**config.mk**
```make
export PLATFORM = asap7
export DESIGN_NAME = pll_lock_detect
export DESIGN_NICKNAME = d
export VERILOG_FILES = /design/src/rtl/pll_lock_pkg.sv /design/src/rtl/pll_sync2.sv /design/src/rtl/pll_lock_detect.sv
export SDC_FILE = /design/constraint.sdc
export NUM_CORES = 1
export LEC_CHECK = 0
export BUFFER_PORTS_ARGS = -buffer_cell BUFx2_ASAP7_75t_R
export CAP_MARGIN = 10
export CORE_UTILIZATION = 56
export CORNER = TC
export DETAILED_ROUTE_END_ITERATION = 6
export MAX_ROUTING_LAYER = M5
export PLACE_DENSITY = 0.8
export SETUP_SLACK_MARGIN = 50.0
export SLEW_MARGIN = 10
export SYNTH_ARGS = -nofsm -noshare
export SYNTH_HDL_FRONTEND = slang
export SYNTH_SLANG_ARGS = --single-unit
```
**constraint.sdc**
```tcl
# times in ps, capacitances in fF
create_clock -name outclk -period 610 [get_ports outclk]
set_clock_uncertainty 10 [all_clocks]
set_input_delay 61 -clock outclk [delete_from_list [all_inputs] [get_ports outclk]]
set_output_delay 61 -clock outclk [all_outputs]
set_load 2 [all_outputs]
```
**src/rtl/pll_lock_pkg.sv**
```systemverilog
// PLL lock detector shared types and defaults.
// FSM state encoding and default window parameters.
package pll_lock_pkg;

  typedef enum logic [1:0] {
    IDLE   = 2'd0,
    ACQ    = 2'd1,
    LOCKED = 2'd2,
    HOLD   = 2'd3
  } state_t;

  localparam int NDIV_DEF     = 8;
  localparam int TOL_DEF      = 1;
  localparam int LOCK_N_DEF   = 4;
  localparam int UNLOCK_N_DEF = 2;
  localparam int CW_DEF       = 8;

endpackage

```
**src/rtl/pll_sync2.sv**
```systemverilog
// Two-flop synchronizer for a single asynchronous bit.
// Both flops clear on asynchronous active-low reset.
module pll_sync2 (
  input  logic clk,
  input  logic rst_n,
  input  logic d,
  output logic q
);

  logic s1;

  always_ff @(posedge clk or negedge rst_n) begin
    if (!rst_n) begin
      s1 <= 1'b0;
      q  <= 1'b0;
    end else begin
      s1 <= d;
      q  <= s1;
    end
  end

endmodule

```
**src/rtl/pll_lock_detect.sv**
```systemverilog
// Frequency lock detector: counts outclk cycles per refclk period
// and tracks good/bad windows through an ACQ/LOCKED/HOLD FSM.
module pll_lock_detect
  import pll_lock_pkg::*;
#(
  parameter int NDIV     = NDIV_DEF,
  parameter int TOL      = TOL_DEF,
  parameter int LOCK_N   = LOCK_N_DEF,
  parameter int UNLOCK_N = UNLOCK_N_DEF,
  parameter int CW       = CW_DEF
) (
  input  logic          outclk,
  input  logic          rstb,
  input  logic          refclk,
  input  logic          en,
  output logic          lock,
  output logic [CW-1:0] cnt_meas,
  output logic          meas_valid,
  output logic [1:0]    state
);

  localparam int GW = $clog2(LOCK_N + 1);
  localparam int BW = $clog2(UNLOCK_N + 1);
  localparam logic [CW-1:0] CMAX = '1;
  localparam logic [CW-1:0] LO   = CW'(NDIV - TOL);
  localparam logic [CW-1:0] HI   = CW'(NDIV + TOL);

  logic ref_s;
  logic ref_d;
  logic ref_edge;

  pll_sync2 u_sync (
    .clk   (outclk),
    .rst_n (rstb),
    .d     (refclk),
    .q     (ref_s)
  );

  always_ff @(posedge outclk or negedge rstb) begin
    if (!rstb) begin
      ref_d    <= 1'b0;
      ref_edge <= 1'b0;
    end else begin
      ref_d    <= ref_s;
      ref_edge <= ref_s & ~ref_d;
    end
  end

  logic [CW-1:0] cnt;
  logic          armed;
  logic          sat;

  assign sat = (cnt == CMAX);

  // The first ref edge only arms the window; the partial one is dropped.
  always_ff @(posedge outclk or negedge rstb) begin
    if (!rstb) begin
      cnt        <= '0;
      armed      <= 1'b0;
      cnt_meas   <= '0;
      meas_valid <= 1'b0;
    end else if (!en) begin
      cnt        <= '0;
      armed      <= 1'b0;
      meas_valid <= 1'b0;
    end else if (ref_edge) begin
      if (armed) cnt_meas <= cnt;
      meas_valid <= armed;
      armed      <= 1'b1;
      cnt        <= CW'(1);
    end else if (sat) begin
      cnt_meas   <= CMAX;
      meas_valid <= 1'b1;
      armed      <= 1'b1;
      cnt        <= CW'(1);
    end else begin
      meas_valid <= 1'b0;
      cnt        <= cnt + CW'(1);
    end
  end

  logic good;

  assign good = (cnt_meas != CMAX) &&
                (cnt_meas >= LO) &&
                (cnt_meas <= HI);

  state_t        st;
  state_t        st_n;
  logic [GW-1:0] good_cnt;
  logic [GW-1:0] good_n;
  logic [BW-1:0] bad_cnt;
  logic [BW-1:0] bad_n;
  logic          lock_n;

  always_comb begin
    st_n   = st;
    good_n = good_cnt;
    bad_n  = bad_cnt;
    if (!en) begin
      st_n   = IDLE;
      good_n = '0;
      bad_n  = '0;
    end else begin
      unique case (st)
        IDLE: begin
          st_n   = ACQ;
          good_n = '0;
          bad_n  = '0;
        end
        ACQ: if (meas_valid) begin
          if (!good) begin
            good_n = '0;
          end else if (good_cnt == GW'(LOCK_N - 1)) begin
            st_n   = LOCKED;
            good_n = '0;
          end else begin
            good_n = good_cnt + GW'(1);
          end
        end
        LOCKED: if (meas_valid && !good) begin
          st_n  = (UNLOCK_N > 1) ? HOLD : ACQ;
          bad_n = (UNLOCK_N > 1) ? BW'(1) : '0;
        end
        HOLD: if (meas_valid) begin
          if (good) begin
            st_n  = LOCKED;
            bad_n = '0;
          end else if (bad_cnt == BW'(UNLOCK_N - 1)) begin
            st_n   = ACQ;
            good_n = '0;
            bad_n  = '0;
          end else begin
            bad_n = bad_cnt + BW'(1);
          end
        end
        default: st_n = IDLE;
      endcase
    end
    lock_n = (st_n == LOCKED) || (st_n == HOLD);
  end

  always_ff @(posedge outclk or negedge rstb) begin
    if (!rstb) begin
      st       <= IDLE;
      good_cnt <= '0;
      bad_cnt  <= '0;
      lock     <= 1'b0;
    end else begin
      st       <= st_n;
      good_cnt <= good_n;
      bad_cnt  <= bad_n;
      lock     <= lock_n;
    end
  end

  assign state = st;

endmodule

```
=== Yosys cells after proc, flatten, opt, wreduce, memory -nomap -nowiden ===
Cells that the tools add are included.

* Register bits: 30
* Input bits: 4

* Add/sub/neg operators: 3
* $lt $le $gt $ge: 2
* Equality and inequality tests: 18
* Mux-type cells: 35
* Bitwise logic cells: 2
* Reduce and logical (&&, ||, !) cells: 10

{| class="wikitable"
|+ Operator list
! cell !! count
|-
| $mux W8 || 6
|-
| $mux W2 || 13
|-
| $mux W3 || 7
|-
| $ne A3 B3 Y1 const B || 5
|-
| $pmux W3 S3 || 1
|-
| $add A8 B1 Y8 const B || 1
|-
| $eq A2 B2 Y1 const B || 4
|-
| $eq A8 B8 Y1 const B || 1
|-
| $ge A8 B3 Y1 const B || 1
|-
| $le A8 B4 Y1 const B || 1
|-
| $ne A4 B1 Y1 const B || 2
|-
| $ne A8 B8 Y1 const B || 1
|-
| $pmux W2 S4 || 1
|-
| $mux W1 || 6
|-
| $pmux W2 S3 || 1
|-
| $reduce_and A3 Y1 || 2
|-
| $reduce_and A5 Y1 || 1
|-
| $eq A2 B1 Y1 const B || 2
|-
| $add A3 B1 Y3 const B || 1
|-
| $eq A3 B2 Y1 const B || 1
|-
| $logic_and A1 B1 Y1 || 3
|-
| $ne A3 B1 Y1 const B || 1
|-
| $add A2 B1 Y2 const B || 1
|-
| $logic_not A2 Y1 || 1
|-
| other kinds (6) || 6
|}

=== Depth between registers and ports, before layout ===
Gate-level depths: netlist (run 1).

* Depth after elaboration: 10
* Gate-level depth with buffers: 5

=== Modules after synthesis ===
From an unflattened synthesis (run 1), not the netlist that was laid out.

* Cell total of the unflattened synthesis: 134
* Area total of the unflattened synthesis: 20.354 sq um

{| class="wikitable"
|+ Modules (own cells, without submodules)
! module !! instances !! cells each !! area each (sq um) !! seq. area each (sq um)
|-
| pll_lock_detect || 1 || 129 || 19.406 || 10.235
|-
| pll_sync2 || 1 || 5 || 0.948 || 0.758
|}

=== Worst setup path after synthesis (run 1) ===
No wires, ideal clock.

* Path type: flip-flop to flip-flop
* Start: reg cnt[0]
* End: reg cnt_meas[0]
* Arrival: 257.2 ps
* Required time: 571.8 ps
* Slack: 314.6 ps
* Stages on the path, launching flop included: 6
* Clock period less this slack: 295.4 ps
* Path through: DFFASRHQNx1 -> OR5x1 -> OR4x1 -> OAI21x1 -> NAND2x2 -> AOI22x1

* Word-level cells in the longest chain between the ends: 3
* Elaborated cells on any way between the ends: 5
* Those cells by class: eq/ne: 1; mux: 2; reduce/logical: 2

{| class="wikitable"
|+ RTL lines
! item !! line !! RTL
|-
| start, declared || pll_lock_detect.sv:49 || <nowiki>logic [CW-1:0] cnt;</nowiki>
|-
| start signal, assigned || pll_lock_detect.sv:78 || <nowiki>cnt <= cnt + CW'(1);</nowiki>
|-
| $eq A8 B8 Y1 || pll_lock_detect.sv:53 || <nowiki>assign sat = (cnt == CMAX);</nowiki>
|-
| $reduce_bool A2 Y1 (no source line) || n/a ||
|-
| $reduce_and A3 Y1 (no source line) || n/a ||
|-
| end signal, assigned || pll_lock_detect.sv:67 || <nowiki>if (armed) cnt_meas <= cnt;</nowiki>
|-
| end, declared || pll_lock_detect.sv:17 || <nowiki>output logic [CW-1:0] cnt_meas,</nowiki>
|}

Parallel ways exist; a longest one is shown, timed or not. The select of a mux whose other input is x is not followed.
A chain may end at the register's enable or synchronous reset.

=== Worst setup path in the final report (run 1) ===
* Start: reg cnt[0]
* End: reg cnt_meas[2]

* Word-level cells in the longest chain between the ends: 3

{| class="wikitable"
|+ RTL lines
! item !! line
|-
| $eq A8 B8 Y1 || pll_lock_detect.sv:53
|-
| $reduce_bool A2 Y1 (no source line) || n/a
|-
| $reduce_and A3 Y1 (no source line) || n/a
|}

Every way passes these cells.

==> flow_summary.yaml, run 1 <==
worst_setup_path:
  worstSetupStartpoint: "cnt[0]"
  cp-start-kind: "flop"
  worstPathBufferInverterCount: 0
  crit_slowest_cell: "DFFASRHQNx1"
  crit_chain: "OR5x1 -> OR4x1 -> OAI21x1 -> NAND2x2 -> AOI22x1"
  worst-endpoint-arrival_ps: 330
  critical_path_class: "flop to flop"
  worstReg2RegEnd: "cnt_meas[2]"
  crit_path_max_fanout: 9
  rrSetupSlack_ps: 300
  crit_path_end_kind: "flop"
  slowest_delay_ps: 84
  reg2regPathDepth: 5
  cp.required_ps: 631
  reg2reg_from: "cnt[0]"
  critPathTopFamily: "simple AND/OR/NAND/NOR gates"
yosys:
  synth-seq-cells: 29
  yosysWarnings: 1
  syn_area_um2: 20.1
  netlist_top_cells_area: "DFFASRHQNx1 55%, AOI22x1 5.8%, INVx1 4.8%, AND4x1 4.6%, OA21x2 4.6%"
  ys_seq_area_frac: 0.548
  synth_top_area_frac: 0.548
  synth_flop_cell: "DFFASRHQNx1"
  synthesis.instances: 130
  ys_async_sr_fraction: 1.00
  synthesis.area_per_instance_um2: 0.154
  synth_area_leader_cell: "DFFASRHQNx1"
  ys_types: 21
floorplanning:
  start_util: 0.596
  pin_count: 16
  core_area_um2: 33.7
  fp.dieArea_um2: 63.8
  rows: 21
  fp.dieW_um: 7.99
  die_h_um: 7.99
clocking:
  cts_tree: "done"
  clock_sinks: 29
  clk_pin_slew_worst_paths_ps: 28
  clockRootBuffer: "BUFx2"
  cts_max_level: 2
  cts_setup_buffers: 0
  clockBufferDepth: 2
  clock_latency_ps: 50
  cts_made_buffers: 5
placement:
  port-buffer-count: 15
  dpl.cell_count: 209
  placed_cell_area_um2: 23.2
  place_congestion: 0.517
  dp_hpwl_um: 246
detailed_routing:
  firstDrtPassIters: 2
  vias: 1384
  drtIter0Drc: 47
  wirelength_um: 332
  vias_per_cell: 6.35
  drcViolationCount: 0
  wire_per_inst_um: 1.52
  ant_nets: 0
final_layout:
  drive_gt1_frac: 0.256
  multi_input_area_um2: 7.64
  seqCellArea_um2: 11.0
  fillers: 181
  nNetsFinal: 179
  num_antenna_cells: 0
  syn_to_final_growth_pct: 20.4
  fin_cells: 218
  utilization: 0.718
  stdcell_area_um2: 24.2
timing:
  setup_viol: 0
  maxSlewViolCount: 0
  maxSlewHeadroom: 0.611
  layout_min_cycle_time_ps: 310
  hold_viol_final: 0
  post-route-period-util: 0.507
  rsz0062_at_grt: "no"
  fmax_mhz: 3230
  tightest_slew_ps: 124
  finalSetupTns_ps: 0
global_route:
  grt_max_degree: 30
  grtUsageTotal: 0.0882
  grt_overflow_total: 0
  grt_pass1_wl_um: 557
  grt_pass1_vias: 1207
run_status:
  status: "completed"
flow_run:
  maxCapViolCount: 0
pwr:
  ir_drop_uv: 1160
  p_leak_uw: 0.0153
  total_power_uw: 116
  power_density_mw_per_mm2: 4790
hold_path:
  min_path_type: "primary input to asynchronous set/reset pin"
-- area by class of cell --
class                      count  share of cell area
clock buffer                   8              0.0380
sequential                    29               0.455
tap                           42              0.0507
inverter                      22              0.0398
timing repair buffer          16              0.0483
multi-input combinational     72               0.316
tie                           29              0.0525
-- cell families after synthesis --
logic type      Yosys count  share of synthesized area
simple gates             40                      0.187
compound gates           30                      0.177
flops                    29                      0.548
buf+inv                  28                     0.0697
xor+xnor                  2                     0.0160
other cells               1                    0.00218
-- cells in the final DEF, fill, tap and decap left out --
master,count
NAND2x2,1
DFFASRHQNx1,29
NAND2x1,5
INVx1,22
OR4x1,3
OAI21x1,4
AO21x1,2
AO32x1,3
BUFx10,1
AND4x1,9
AOI22x1,8
OR2x2,3
OA211x2,3
OR3x1,6
AND3x1,9
AND2x2,3
OA21x2,9
TIEHIx1,29
XOR2x2,2
BUFx8,2
OR5x1,1
BUFx2,21
AO22x1,1
-- flip-flops by register name, indices dropped and copies added, names as in the netlist --
| signal | flops |
|---|---|
| meas_valid | 1 |
| cnt_meas | 8 |
| state | 1 |
| good_cnt | 3 |
| ref_d | 1 |
| lock | 1 |
| bad_cnt | 2 |
| armed | 1 |
| u_sync.q | 1 |
| u_sync.s1 | 1 |
| cnt | 8 |
| ref_edge | 1 |
-- synth_stat cells (all sizes together), types with 4 or more instances --
cell type,instances
DFFASRHQN,29
INV,22
AND3,9
AND4,9
OA21,9
AOI22,8
BUF,6
NAND2,6
OR3,6
OAI21,4
-- report_power, final --
| part | switching, µW | internal, µW |
|---|---|---|
| logic | 11.0 | 8.48 |
| clock network | 19.0 | 26.0 |
| registers | 5.45 | 45.8 |
-- repair_timing --
action	4_1_cts	5_1_grt
hold buffers	1	0
endpoints found under the hold margin	1	0
resized for setup	0	0
setup endpoints to repair	0	0
-- layer usage --
| layer | wire (µm) | vias to the layer above | global-route usage |
|---|---|---|---|
| M2 | 127 | 784 | 0.152 |
| M3 | 166 | 75 | 0.123 |
| M6 | 0 | 0 | - |
| M1 | - | 511 | - |
| M7 | 0 | - | - |
| M4 | 25 | 14 | 0.0304 |
| M5 | 13 | 0 | 0.0292 |
-- worst max path at each step --
| stage | end | cells after the start | slack [ps] |
|---|---|---|---|
| after floorplan | cnt_meas[0] | 5 | 315 |
| after global placement | cnt_meas[2] | 5 | 308 |
| after detailed placement | cnt_meas[3] | 5 | 304 |
| after CTS | cnt_meas[2] | 5 | 302 |
| after global routing | cnt_meas[2] | 5 | 291 |
| final | cnt_meas[2] | 5 | 300 |
-- worst reg2reg max path, stage by stage (launching register included) --
cell and delay (ps):
DFFASRHQNx1 84, OR5x1 69, OR4x1 53, OAI21x1 22
NAND2x2 28, AOI22x1 24
-- per-stage QoR --
| step | hold WS [ps] | worst slack (ps) |
|---|---|---|
| after floorplan | 29.8 | 315 |
| after global placement | 38.9 | 308 |
| after detailed placement | 40.2 | 304 |
| after CTS | 14.2 | 302 |
| after global routing | 12.1 | 291 |
| final | 14.6 | 300 |
No activity file was read; power rests on OpenSTA's default activity.
==> inputs of run 2 (changes only) <==
==> constraint.sdc (replaced) <==
# times in ps, capacitances in fF
create_clock -name outclk -period 320 [get_ports outclk]
set_clock_uncertainty 10 [all_clocks]
set_input_delay 32 -clock outclk [delete_from_list [all_inputs] [get_ports outclk]]
set_output_delay 32 -clock outclk [all_outputs]
set_load 2 [all_outputs]
==> run 2 against run 1 <==
  * Combinational power is 100% higher
  * Worst hold slack worse by 12 ps
  * Fmax is 16% higher
  * Critical path depth unchanged
  * Final cell count rose by 4.1%
  * Clock power grew 40%
  * Cell area is 2.5% higher
  * Largest power group unchanged
  * Highest routed layer unchanged
==> flow_summary.yaml, run 2 (synthesis gave the netlist of run 1 again) <==
detailed_routing:
  wl_m2_um: 136
  vias_per_cell: 6.30
  wire_per_inst_um: 1.48
  drtIter0Drc: 41
  wl_m3_um: 162
  firstDrtPassIters: 3
  wl_m4_um: 29
  vias: 1429
  drcViolationCount: 0
  wirelength_um: 336
  ant_nets: 0
final_layout:
  layout_common_cells: "29 x DFFASRHQNx1, 29 x TIEHIx1, 24 x BUFx2"
  drive_gt1_frac: 0.292
  fin_cells: 227
  largest_registers: "cnt x8, cnt_meas x8, good_cnt x3"
  nNetsFinal: 189
  num_antenna_cells: 0
  syn_to_final_growth_pct: 23.4
run_status:
  status: "completed"
worst_setup_path:
  reg2reg_from: "cnt[1]"
  critical_path_class: "flop to flop"
  rrSetupSlack_ps: 54
  crit_slowest_cell: "DFFASRHQNx1"
  crit_end: "cnt_meas[7]"
  cp-start-kind: "flop"
  worstReg2RegEnd: "cnt_meas[7]"
  slowest_delay_ps: 65
  crit_path_max_fanout: 5
  worst-endpoint-arrival_ps: 287
  crit_path_end_kind: "flop"
  cp.required_ps: 341
  worstSetupStartpoint: "cnt[1]"
  reg2regPathDepth: 5
  crit_chain: "OR5x1 -> OR4x1 -> OAI21x1 -> NAND2x2 -> AOI22x1"
global_route:
  grtUsageTotal: 0.0895
  grt_pass1_vias: 1265
  grt_pass1_wl_um: 558
  grt_overflow_total: 0
  grt_max_degree: 30
floorplanning:
  rows: 21
  core_area_um2: 33.7
  fp.dieArea_um2: 63.8
  die_h_um: 7.99
  pin_count: 16
  fp.dieW_um: 7.99
  start_util: 0.596
timing:
  setup_viol: 0
  finalSetupTns_ps: 0
  hold_viol_final: 0
  maxSlewHeadroom: 0.607
  fmax_mhz: 3760
  layout_min_cycle_time_ps: 266
  post-route-period-util: 0.831
  maxSlewViolCount: 0
  tightest_slew_ps: 126
  rsz0062_at_grt: "yes"
pwr:
  power_density_mw_per_mm2: 8080
  p_seq_frac: 0.486
  ir_drop_uv: 1810
  p_leak_uw: 0.0164
  power_switching_uw: 66.2
  swShare: 0.331
  combPwrFrac: 0.199
  internal-power_uw: 134
  p_clk_frac: 0.315
clocking:
  cts_max_level: 2
  clk_pin_slew_worst_paths_ps: 26
  clockRootBuffer: "BUFx2"
  clockBufferDepth: 2
  cts_made_buffers: 5
  clock_latency_ps: 50
  clock_sinks: 29
  cts_tree: "done"
hold_path:
  min_path_type: "primary input to asynchronous set/reset pin"
placement:
  place_congestion: 0.542
  dpl.cell_count: 213
  port-buffer-count: 15
  dp_hpwl_um: 245
flow_run:
  maxCapViolCount: 0
## run 2: cell count changes in the layout (fill, tap and decap cells not counted), sizes merged
cell	before	now
BUF	24	32
NAND2	6	7
## run 2: critical path: cells and delay by family (launching register included)
kind / cells / cell delay, ps
flops: 1 / 65
compound gates: 2 / 51
simple gates: 3 / 121
## run 2: what timing repair did
action	4_1_cts	5_1_grt
gates cloned	0	1
hold buffers	3	0
setup endpoints to repair	9	8
gates resized for setup	0	1
setup buffers	2	1
endpoints found under the hold margin	30	0
pin swaps	1	6
## run 2: routing by layer
metal | global-route usage | vias to the layer above | part of all wire
M1 | - | 531 | -
M3 | 0.132 | 84 | 0.48
M7 | - | - | 0
M5 | 0.0212 | 0 | 0.021
M2 | 0.155 | 799 | 0.40
M4 | 0.0298 | 15 | 0.086
M6 | - | 0 | 0
## run 2: metrics by stage
step | instance area (µm²) | util | power (µW) | setup WS, ps | hold WS [ps]
global route | 24.8 | 0.735 | 207 | 46.8 | 2.56
CTS | 24.5 | 0.729 | 201 | 54.9 | 3.77
global placement | 23.5 | 0.699 | 138 | 32.6 | 27.5
finish | 24.8 | 0.735 | 200 | 54.1 | 2.50
detailed placement | 23.5 | 0.699 | 139 | 26.3 | 27.7
floorplan | 21.3 | - | 124 | 32.0 | 0.837
## run 2: power by group through the flow
stage               clock network, µW  logic [µW]  registers [µW]
floorplan                           0        25.8            98.1
global placement                    0        38.8            99.2
detailed placement                  0        39.4            99.5
CTS                              63.4        40.1            97.0
global route                     66.8        42.2            97.8
finish                           62.9        39.9            97.2
## run 2: worst min-delay path by stage
stage	endpoint	slack, ps	cells after the start	startpoint
finish	cnt_meas[5]	2	2	rstb
global route	u_sync.s1	3	3	refclk
CTS	u_sync.s1	4	3	refclk
detailed placement	u_sync.s1	28	1	refclk
global placement	u_sync.s1	28	1	refclk
floorplan	armed	0.8	0	rstb
## run 2: final cells by class
class | count | area [µm²]
flip-flops and latches | 29 | 11.0
inverters | 22 | 0.962
well taps | 42 | 1.22
fillers | 165 | 8.91
multi-input cells | 73 | 7.79
repair buffers | 25 | 1.92
tie cells | 29 | 1.27
clock buffers | 7 | 0.612
